[src/rtl/pipe_hazard_ctrl.sv]
// Stall/flush sequencer for the 5-stage pipeline: load-use, branch flush and data-memory freeze.
// Optional HAZARD_PERF_EN enables the saturating stall-cycle counter on stall_cnt_o.
module pipe_hazard_ctrl #(
  parameter int unsigned MEM_TIMEOUT = 255
) (
  input  logic        clk_i,
  input  logic        rst_i,
  input  logic        IDEX_MemRead_i,
  input  logic [4:0]  IDEX_RDaddr_i,
  input  logic [4:0]  IFID_RS1addr_i,
  input  logic [4:0]  IFID_RS2addr_i,
  input  logic        Branch_taken_i,
  input  logic        EXMEM_MemRead_i,
  input  logic        EXMEM_MemWrite_i,
  input  logic        mem_ack_i,
  output logic        PC_write_o,
  output logic        IFID_write_o,
  output logic        IFID_flush_o,
  output logic        IDEX_write_o,
  output logic        IDEX_bubble_o,
  output logic        EXMEM_write_o,
  output logic        MEMWB_bubble_o,
  output logic        mem_req_o,
  output logic        err_o,
  output logic [15:0] stall_cnt_o
);
  localparam int unsigned WAIT_W = 8;
  localparam int unsigned CNT_W  = 16;

  typedef enum logic {RUN, MEM_WAIT} state_t;

  state_t            state_q, state_d;
  logic [WAIT_W-1:0] wait_cnt_q, wait_cnt_d;
  logic              err_q, err_d;
  logic              mem_acc;
  logic              load_use;

  assign mem_acc  = EXMEM_MemRead_i | EXMEM_MemWrite_i;
  assign load_use = IDEX_MemRead_i && (IDEX_RDaddr_i != 5'd0) &&
                    ((IDEX_RDaddr_i == IFID_RS1addr_i) || (IDEX_RDaddr_i == IFID_RS2addr_i));

  // Next state and Mealy pipeline controls
  always_comb begin
    state_d        = state_q;
    wait_cnt_d     = wait_cnt_q;
    err_d          = err_q;
    PC_write_o     = 1'b1;
    IFID_write_o   = 1'b1;
    IFID_flush_o   = 1'b0;
    IDEX_write_o   = 1'b1;
    IDEX_bubble_o  = 1'b0;
    EXMEM_write_o  = 1'b1;
    MEMWB_bubble_o = 1'b0;
    mem_req_o      = mem_acc;

    if (rst_i) begin
      PC_write_o     = 1'b0;
      IFID_write_o   = 1'b0;
      IFID_flush_o   = 1'b1;
      IDEX_write_o   = 1'b0;
      IDEX_bubble_o  = 1'b1;
      EXMEM_write_o  = 1'b0;
      MEMWB_bubble_o = 1'b1;
      mem_req_o      = 1'b0;
    end else begin
      case (state_q)
        RUN: begin
          if (mem_acc && !mem_ack_i) begin
            PC_write_o     = 1'b0;
            IFID_write_o   = 1'b0;
            IDEX_write_o   = 1'b0;
            EXMEM_write_o  = 1'b0;
            MEMWB_bubble_o = 1'b1;
            state_d        = MEM_WAIT;
            wait_cnt_d     = '0;
          end else if (load_use) begin
            PC_write_o    = 1'b0;
            IFID_write_o  = 1'b0;
            IDEX_bubble_o = 1'b1;
          end else if (Branch_taken_i) begin
            IFID_flush_o = 1'b1;
          end
        end
        MEM_WAIT: begin
          mem_req_o = 1'b1;
          if (mem_ack_i) begin
            state_d = RUN;
          end else if (wait_cnt_q == WAIT_W'(MEM_TIMEOUT)) begin
            // Abort: release the pipe but keep the lost access out of MEM/WB
            MEMWB_bubble_o = 1'b1;
            err_d          = 1'b1;
            state_d        = RUN;
          end else begin
            PC_write_o     = 1'b0;
            IFID_write_o   = 1'b0;
            IDEX_write_o   = 1'b0;
            EXMEM_write_o  = 1'b0;
            MEMWB_bubble_o = 1'b1;
            wait_cnt_d     = wait_cnt_q + WAIT_W'(1);
          end
        end
        default: state_d = RUN;
      endcase
    end
  end

  always_ff @(posedge clk_i) begin
    if (rst_i) begin
      state_q    <= RUN;
      wait_cnt_q <= '0;
      err_q      <= 1'b0;
    end else begin
      state_q    <= state_d;
      wait_cnt_q <= wait_cnt_d;
      err_q      <= err_d;
    end
  end

  assign err_o = err_q;

`ifdef HAZARD_PERF_EN
  logic [CNT_W-1:0] stall_cnt_q, stall_cnt_d;

  // Saturating count of cycles with the PC held
  always_comb begin
    stall_cnt_d = stall_cnt_q;
    if (!PC_write_o && (stall_cnt_q != {CNT_W{1'b1}})) begin
      stall_cnt_d = stall_cnt_q + CNT_W'(1);
    end
  end

  always_ff @(posedge clk_i) begin
    if (rst_i) begin
      stall_cnt_q <= '0;
    end else begin
      stall_cnt_q <= stall_cnt_d;
    end
  end

  assign stall_cnt_o = stall_cnt_q;
`else
  assign stall_cnt_o = CNT_W'(0);
`endif

endmodule

[config.mk]
export PLATFORM = asap7
export DESIGN_NAME = pipe_hazard_ctrl
export DESIGN_NICKNAME = d
export VERILOG_FILES = /design/src/rtl/pipe_hazard_ctrl.sv
export SDC_FILE = /design/constraint.sdc
export NUM_CORES = 1
export LEC_CHECK = 0
export ABC_AREA = 1
export BUFFER_PORTS_ARGS = -buffer_cell BUFx4_ASAP7_75t_R
export CORE_MARGIN = 1
export CORE_UTILIZATION = 51
export CORNER = WC
export CTS_CLUSTER_DIAMETER = 30
export CTS_CLUSTER_SIZE = 30
export DETAILED_ROUTE_END_ITERATION = 10
export GPL_TIMING_DRIVEN = 1
export PLACE_DENSITY = 0.81
export SETUP_SLACK_MARGIN = 5.0
export SLEW_MARGIN = 20
export SYNTH_ARGS = -nofsm -noshare
export SYNTH_HDL_FRONTEND = slang
export SYNTH_SLANG_ARGS = --single-unit
[constraint.sdc]
# times in ps, capacitances in fF
create_clock -name clk_i -period 530 [get_ports clk_i]
set_clock_uncertainty 15 [all_clocks]
set_input_delay 106 -clock clk_i [delete_from_list [all_inputs] [get_ports clk_i]]
set_output_delay 106 -clock clk_i [all_outputs]
set_load 2 [all_outputs]
==> impl_metrics.py, run 1 <==
metrics = {
    "run_status": {
        "outcome": "complete, no violations",
    },
    "timing": {
        "final_hold_viol_count": 0,
        "post-route-min-period_ps": 507,
        "setup_viol": 0,
        "timing.final.ws_setup_ps": 23.1,
        "tightest_slew_ps": 168,
        "fmax_ghz": 1.97,
        "slew_headroom_pct": 47.7,
        "fin_setup_tns_ps": 0,
        "report.final.slew_viol_count": 0,
        "period_share_pct": 95.6,
        "rsz0062_at_grt": "true",
    },
    "synth": {
        "async_flop_share_pct": 0,
        "yosysMostFrequentCell": "BUFx2",
        "syn_area_per_cell_um2": 0.117,
        "netlist_top_cells_count": "BUFx2, INVx1, NOR2x1, AOI21x1",
        "ys.flop_type": "DFFHQNx1",
        "syn_area_um2": 17.0,
        "synth_area_leaders": "DFFHQNx1, NAND3x1, BUFx2, AOI21x1, XOR2x2",
        "synth_top_area_share_pct": 17.1,
        "synth_top_area_cell": "DFFHQNx1",
        "ys_types": 28,
        "ys_seq_area_share_pct": 17.1,
        "ys_ff_latch": 10,
        "ys.warnings.count": 1,
        "syn_inst": 145,
    },
    "place": {
        "place.gp.congestion": 0.516,
        "place_area_um2": 20.4,
        "place_ws_ps": 39.8,
        "dp.final_hpwl_um": 268,
        "io_buffer_count": 30,
        "post-place-cells": 211,
    },
    "setup_path": {
        "endpoint_kind": "output port",
        "crit_arrival_ps": 386,
        "crit_fanout": 4,
        "reg2reg_slack_ps": 108,
        "start_kind": "flip-flop",
        "critPathRequiredTime_ps": 409,
        "crit_type": "reg -> out",
        "crit_chain": "NOR3x2, NAND3x2, NOR3x1, OAI21x1, AOI211x1, BUFx4",
        "crit_buf_inv": 1,
        "cp_slowest_cell": "DFFHQNx1",
        "path_delay_family": "simple AND/OR/NAND/NOR gates",
        "cpPeakStageDelay_ps": 100,
    },
    "layout": {
        "area_growth_pct": 25.9,
        "n_antenna_cell": 0,
        "drive_gt1_share_pct": 42.1,
        "design_area_um2": 21.4,
        "layout.nets": 207,
        "nFillCells": 204,
        "final_cells": 225,
    },
    "route": {
        "wire_per_inst_um": 1.43,
        "drc": 0,
        "drt_pass1_iterations": 2,
        "drt_wl_total_um": 322,
        "wl_m3_um": 157,
        "ant_nets": 0,
        "m4_length_um": 34,
        "drt_iter0_drc": 27,
        "via_count": 1224,
        "drt-vias-per-instance": 5.44,
        "m2_length_um": 111,
    },
    "grt": {
        "grt_use_m4_pct": 3.92,
        "track_usage_pct": 6.81,
        "m2_usage_pct": 12.8,
        "gr-usage-m3_pct": 13.8,
        "grt.busiest_layer": "M3",
        "first_global_vias": 1253,
        "grt_max_degree": 17,
        "grt_pass1_wl_um": 519,
        "grt_overflow": 0,
    },
    "floorplanning": {
        "die-width_um": 7.78,
        "placementRows": 21,
        "core_um2": 32.5,
        "start_util_pct": 52.5,
        "io_pins": 47,
        "die_height_um": 7.78,
        "die_area_um2": 60.5,
    },
    "cts": {
        "clk_pin_slew_ps": 30,
        "clock_latency_ps": 59,
        "numCtsBuffers": 3,
        "htreeDepth": 1,
        "clockRootBuffer": "BUFx2",
        "cts_tree": "done",
        "cts_buffer_depth": 2,
        "cts_num_sinks": 10,
    },
    "power_and_ir_drop": {
        "power_density_nw_per_um2": 2250,
        "peakVddDrop_v": 0.00167,
        "p_leak_uw": 0.236,
    },
    "flow_run": {
        "drv_cap": 0,
    },
    "hold_path": {
        "min_path_type": "reg -> reg",
    },
}
[final timing paths]
path                                     from            end  cells after the start
worst max-delay path            wait_cnt_q[1]     PC_write_o                      6
worst min-delay path                    err_o          err_o                      1
worst max register to register  wait_cnt_q[0]  wait_cnt_q[4]                      8
worst min register to register          err_o          err_o                      1
[per-layer routing]
layer,vias up,share of wire (%)
M2,631,34
M7,-,0
M6,0,0
M4,21,11
M3,66,49
M1,506,-
M5,0,5.9
[final cells by class]
type / instances / area (um^2) / area share (%)
repair buffers: 44 / 4.08 / 19.0
multi-input cells: 90 / 11.3 / 52.5
flip-flops and latches: 10 / 2.92 / 13.6
clock buffers: 3 / 0.219 / 1.02
tie cells: 16 / 0.700 / 3.27
inverters: 20 / 1.04 / 4.83
well taps: 42 / 1.22 / 5.71
[cells by family after synthesis]
family	Yosys count	share of synthesized area, %
buffers and inverters	44	16.9
AO/OA/AOI/OAI	35	23.5
XOR/XNOR	10	9.42
AND/OR/NAND/NOR	45	32.8
other	1	0.257
flip-flops	10	17.1
[state kept, by name, summed over array words and instances (netlist names)]
name / count
err_o: 1
state_q: 1
wait_cnt_q: 8
[cell usage in the layout (no fill, tap or decap)]
master	netlist	final
TIELOx1	1	16
AO21x1	4	4
NAND2x1	2	2
NAND3x2	1	1
AOI21x1	13	13
AOI211x1	2	2
NOR2x2	4	5
NOR3x2	1	1
OR2x2	1	1
AND3x1	4	4
INVx8	1	1
AO21x2	1	1
INVx1	15	15
XOR2x2	9	9
OR3x1	2	2
OA21x2	4	4
NOR3x1	2	2
BUFx2	22	17
NAND2x2	1	1
AND2x2	1	1
XNOR2x2	1	1
NAND3x1	11	11
OAI21x1	11	11
INVx2	4	4
DFFHQNx1	10	10
BUFx4	0	30
NOR2x1	15	14
[metrics by stage]
stage	utilization, %	hold slack [ps]	total power [uW]
after floorplan	-	61.4	33.6
after global placement	62.7	63.1	38.0
after detailed placement	62.7	65.5	38.2
after CTS	64.9	65.4	48.5
after global routing	66.0	68.8	50.1
final	66.0	64.6	48.3
[what timing repair did]
| item | in CTS | in global routing |
|---|---|---|
| gates resized for setup | 1 | 0 |
| hold buffers | 0 | 0 |
| setup buffers | 6 | 5 |
| setup endpoints to repair | 4 | 4 |
| pin swaps | 1 | 2 |
[where the power goes]
group / internal, uW / switching [uW] / total (uW)
clock network: 4.53 / 5.96 / 10.5
logic: 9.45 / 10.1 / 19.7
registers: 17.8 / 0.198 / 18.1
total: 31.8 / 16.2 / 48.3
[worst register-to-register path, stage by stage, from the launching register on]
cell and delay [ps]:
DFFHQNx1 102, BUFx2 50, NOR2x2 24, NAND2x2 26, NOR2x2 23, NAND3x1 22, OAI21x1 83, NAND3x1 33
AOI21x1 23
Power figures use the tool's default switching activity.
==> run 2: changes to the inputs <==
- BUFFER_PORTS_ARGS: -buffer_cell BUFx4_ASAP7_75t_R -> -buffer_cell BUFx2_ASAP7_75t_R
==> impl_metrics.py, run 2 (synthesis gave the netlist of run 1 again) <==
metrics = {
    "run_status": {
        "outcome": "complete, no violations",
    },
    "route": {
        "wl_m3_um": 148,
        "drt_pass1_iterations": 2,
        "m4_length_um": 40,
        "drt-vias-per-instance": 5.32,
        "drt_iter0_drc": 5,
        "top_layer_used": "M5",
        "ant_nets": 0,
        "drc": 0,
        "wire_per_inst_um": 1.35,
        "via_count": 1191,
        "m2_length_um": 94,
        "drt_wl_total_um": 303,
    },
    "power_and_ir_drop": {
        "p_comb_share_pct": 35.7,
        "peakVddDrop_v": 0.00146,
        "clkPwrFrac_pct": 27.3,
        "p_total_uw": 49.1,
        "p_seq_share_pct": 36.9,
        "intPower_uw": 32.4,
        "p_sw_uw": 16.5,
        "swShare_pct": 33.6,
        "p_leak_uw": 0.213,
        "power_density_nw_per_um2": 2390,
    },
    "cts": {
        "clk_pin_slew_ps": 34,
        "htreeDepth": 1,
        "numCtsBuffers": 3,
        "hold_buffers": 0,
        "cts_num_sinks": 10,
        "cts_tree": "done",
        "clock_latency_ps": 59,
        "cts_buffer_depth": 2,
        "clockRootBuffer": "BUFx2",
    },
    "grt": {
        "grt_pass1_wl_um": 510,
        "grt_max_degree": 17,
        "grt_overflow": 0,
        "track_usage_pct": 6.56,
        "first_global_vias": 1266,
    },
    "timing": {
        "rsz0062_at_grt": "true",
        "setup_viol": 0,
        "fmax_ghz": 1.95,
        "tightest_slew_ps": 162,
        "slew_headroom_pct": 49.2,
        "report.final.slew_viol_count": 0,
        "period_share_pct": 97.0,
        "post-route-min-period_ps": 514,
        "final_hold_viol_count": 0,
        "fin_setup_tns_ps": 0,
    },
    "setup_path": {
        "crit_chain": "NOR3x2, NAND3x2, NOR3x1, OAI21x1, AOI211x1, BUFx2",
        "rr_endpoint": "wait_cnt_q[5]",
        "crit_type": "reg -> out",
        "crit_fanout": 5,
        "critPathRequiredTime_ps": 409,
        "cp_slowest_cell": "DFFHQNx1",
        "crit_arrival_ps": 393,
        "crit_start": "wait_cnt_q[1]",
        "ff2ff_path_depth": 9,
        "crit_path_end": "IFID_write_o",
        "timing.rr.start": "wait_cnt_q[0]",
        "endpoint_kind": "output port",
        "reg2reg_slack_ps": 84,
        "cpPeakStageDelay_ps": 99,
        "start_kind": "flip-flop",
    },
    "floorplanning": {
        "start_util_pct": 52.5,
        "die_height_um": 7.78,
        "die-width_um": 7.78,
        "die_area_um2": 60.5,
        "core_um2": 32.5,
        "placementRows": 21,
        "io_pins": 47,
    },
    "layout": {
        "area_growth_pct": 20.6,
        "final_common_cell": "BUFx2",
        "layout.nets": 205,
        "final_cells": 224,
        "layout_common_cells": "BUFx2, TIELOx1, INVx1, NOR2x1, AOI21x1",
        "n_antenna_cell": 0,
        "drive_gt1_share_pct": 42.3,
        "largest_reg_flops": 8,
        "top_register": "wait_cnt_q",
        "nFillCells": 189,
    },
    "place": {
        "dp.final_hpwl_um": 252,
        "place.gp.congestion": 0.534,
        "post-place-cells": 210,
        "io_buffer_count": 30,
    },
    "hold_path": {
        "min_path_type": "reg -> reg",
    },
    "flow_run": {
        "drv_cap": 0,
    },
}
-- run 2: worst min path at each step --
| stage | cells past startpoint | end | from |
|---|---|---|---|
| global route | 1 | err_o | err_o |
| detailed placement | 1 | err_o | err_o |
| CTS | 1 | err_o | err_o |
| global placement | 1 | err_o | err_o |
| floorplan | 1 | err_o | err_o |
| finish | 1 | err_o | err_o |
-- run 2: metrics by stage --
stage          worst slack (ps)  hold WS [ps]  area, um^2  utilization (%)
2_1_floorplan              49.4          61.4        17.7                -
3_3_place_gp               59.3          63.1        19.4             59.8
3_5_place_dp               54.8          65.3        19.4             59.8
4_1_cts                    7.45          64.0        20.0             61.7
5_1_grt                   -1.83          67.8        20.5             63.3
6_report                   16.0          63.3        20.5             63.3
-- run 2: metal layers --
metal	up-vias	global-route usage, %
M1	503	-
M6	0	0
M2	593	12.2
M7	-	0
M5	0	2.91
M3	76	13.4
M4	19	3.78
-- run 2: critical path, delay by kind of cell (launching register included) --
kind / cells / cell delay (ps)
DFF: 1 / 99
buffers and inverters: 1 / 46
AOI/OAI and AO/OA: 2 / 75
and+or+nand+nor: 3 / 115
-- run 2: final cells by class --
type / count / area (um^2) / share of cell area (%)
Tap cell: 42 / 1.22 / 5.96
Sequential cell: 10 / 2.92 / 14.2
Tie cell: 16 / 0.700 / 3.41
Inverter: 20 / 1.05 / 5.11
Multi-Input combinational cell: 90 / 11.3 / 54.8
Clock buffer: 4 / 0.335 / 1.63
Timing Repair Buffer: 42 / 3.06 / 14.9
-- run 2: power groups by stage --
stage                     Sequential [uW]  Combinational, uW  Clock, uW
after detailed placement             18.9               17.2          0
after global routing                 18.1               18.4       14.1
after floorplan                      18.7               14.8          0
after global placement               18.8               17.0          0
final                                18.1               17.5       13.4
after CTS                            18.1               17.5       13.5
-- run 2: what timing repair did --
action	CTS	global route
gates resized for setup	1	1
pin swaps	1	2
setup buffers	3	7
setup endpoints to repair	4	4
==> run 3: changes to the inputs <==
- RECOVER_POWER: default -> 50
==> impl_metrics.py, run 3 (synthesis gave the netlist of run 1 again) <==
metrics = {
    "layout": {
        "layout_common_cells": "BUFx2, NOR2x1, TIELOx1",
        "post-route-util_pct": 62.8,
        "multi_input_area_um2": 11.1,
        "area_growth_pct": 19.6,
        "top_register": "wait_cnt_q",
        "n_antenna_cell": 0,
        "final_common_cell": "BUFx2",
        "drive_gt1_share_pct": 40.7,
        "ff_latch_area_um2": 2.92,
        "nFillCells": 188,
        "largest_reg_flops": 8,
        "layout.nets": 205,
    },
    "timing": {
        "report.final.slew_viol_count": 0,
        "rsz0062_at_grt": "true",
        "setup_viol": 0,
        "fin_setup_tns_ps": 0,
        "final_hold_viol_count": 0,
        "timing.final.ws_setup_ps": 13.1,
        "period_share_pct": 97.5,
        "slew_headroom_pct": 49.2,
        "tightest_slew_ps": 162,
        "fmax_ghz": 1.93,
        "post-route-min-period_ps": 517,
    },
    "cts": {
        "clockRootBuffer": "BUFx2",
        "clk_pin_slew_ps": 34,
        "htreeDepth": 1,
        "clock_latency_ps": 59,
        "cts_tree": "done",
        "cts_num_sinks": 10,
        "numCtsBuffers": 3,
        "cts_buffer_depth": 2,
    },
    "power_and_ir_drop": {
        "p_sw_uw": 16.4,
        "p_comb_share_pct": 35.6,
        "peakVddDrop_v": 0.00146,
        "intPower_uw": 32.4,
        "p_total_uw": 48.9,
        "power_density_nw_per_um2": 2400,
        "clkPwrFrac_pct": 27.4,
        "swShare_pct": 33.4,
        "p_seq_share_pct": 37.0,
        "p_leak_uw": 0.211,
    },
    "route": {
        "top_layer_used": "M5",
        "ant_nets": 0,
        "m4_length_um": 41,
        "drc": 0,
        "drt-vias-per-instance": 5.33,
        "drt_pass1_iterations": 3,
        "drt_wl_total_um": 304,
        "via_count": 1195,
        "wl_m3_um": 147,
        "wire_per_inst_um": 1.36,
        "drt_iter0_drc": 8,
        "m2_length_um": 95,
    },
    "setup_path": {
        "reg2reg_slack_ps": 64,
        "rr_endpoint": "wait_cnt_q[5]",
        "crit_type": "reg -> out",
        "crit_arrival_ps": 396,
        "critPathRequiredTime_ps": 409,
        "crit_fanout": 5,
        "crit_start": "wait_cnt_q[1]",
        "ff2ff_path_depth": 9,
        "start_kind": "flip-flop",
        "endpoint_kind": "output port",
        "timing.rr.start": "wait_cnt_q[0]",
        "crit_path_end": "IFID_write_o",
    },
    "run_status": {
        "outcome": "complete, no violations",
    },
    "grt": {
        "grt_max_degree": 17,
        "grt_pass1_wl_um": 510,
        "grt_overflow": 0,
        "track_usage_pct": 6.56,
        "first_global_vias": 1266,
    },
    "flow_run": {
        "drv_cap": 0,
    },
    "floorplanning": {
        "start_util_pct": 52.5,
        "placementRows": 21,
        "die_area_um2": 60.5,
        "core_um2": 32.5,
        "die-width_um": 7.78,
        "die_height_um": 7.78,
        "io_pins": 47,
    },
    "place": {
        "dp.final_hpwl_um": 252,
        "place.gp.congestion": 0.534,
        "io_buffer_count": 30,
        "place_ws_ps": 54.8,
    },
    "hold_path": {
        "min_path_type": "reg -> reg",
    },
}
## run 3: changes by cell type in the layout (fill, tap and decap cells not counted)
| cell | previous run | this run |
|---|---|---|
| NOR2x1 | 14 | 16 |
| NOR2x2 | 5 | 3 |
| NAND2x1 | 2 | 3 |
| NAND2x2 | 1 | 0 |
## run 3: area by class of cell
cell class,instances,share of cell area (%)
Sequential cell,10,14.3
Multi-Input combinational cell,90,54.4
Tap cell,42,6.01
Clock buffer,4,1.65
Tie cell,16,3.44
Timing Repair Buffer,42,15.0
Inverter,20,5.15
## run 3: stage by stage
| stage | hold WS (ps) | cells | area [um^2] |
|---|---|---|---|
| floorplan | 61.4 | 160 | 17.7 |
| global placement | 63.1 | 210 | 19.4 |
| detailed placement | 65.3 | 210 | 19.4 |
| CTS | 64.0 | 217 | 20.0 |
| global route | 67.8 | 224 | 20.4 |
| finish | 63.3 | 224 | 20.4 |
## run 3: per-layer routing
metal,up-vias,GRT usage [%]
M7,-,0
M6,0,0
M5,0,2.91
M4,19,3.78
M3,75,13.4
M2,597,12.2
M1,504,-
## run 3: worst min path at each step
stage	from	end	slack (ps)	cells after the start
floorplan	err_o	err_o	61	1
global placement	err_o	err_o	63	1
detailed placement	err_o	err_o	65	1
CTS	err_o	err_o	64	1
global route	err_o	err_o	68	1
finish	err_o	err_o	63	1
## run 3: power by group through the flow
stage | clock network (uW) | registers, uW | logic, uW
after floorplan | 0 | 18.7 | 14.8
after global placement | 0 | 18.8 | 17.0
after detailed placement | 0 | 18.9 | 17.2
after CTS | 13.5 | 18.1 | 17.5
after global routing | 14.1 | 18.1 | 18.3
final | 13.4 | 18.1 | 17.4
## run 3: timing repair
action	in CTS	in global routing
pin swaps	1	2
setup endpoints to repair	4	4
setup buffers	3	7
gates resized for setup	1	1
hold buffers	0	0
cloned	0	0
## run 3: critical path, stage by stage (launching register included)
cell	delay [ps]
DFFHQNx1	98
NOR3x2	37
NAND3x2	43
NOR3x1	35
OAI21x1	45
AOI211x1	32
BUFx2	46
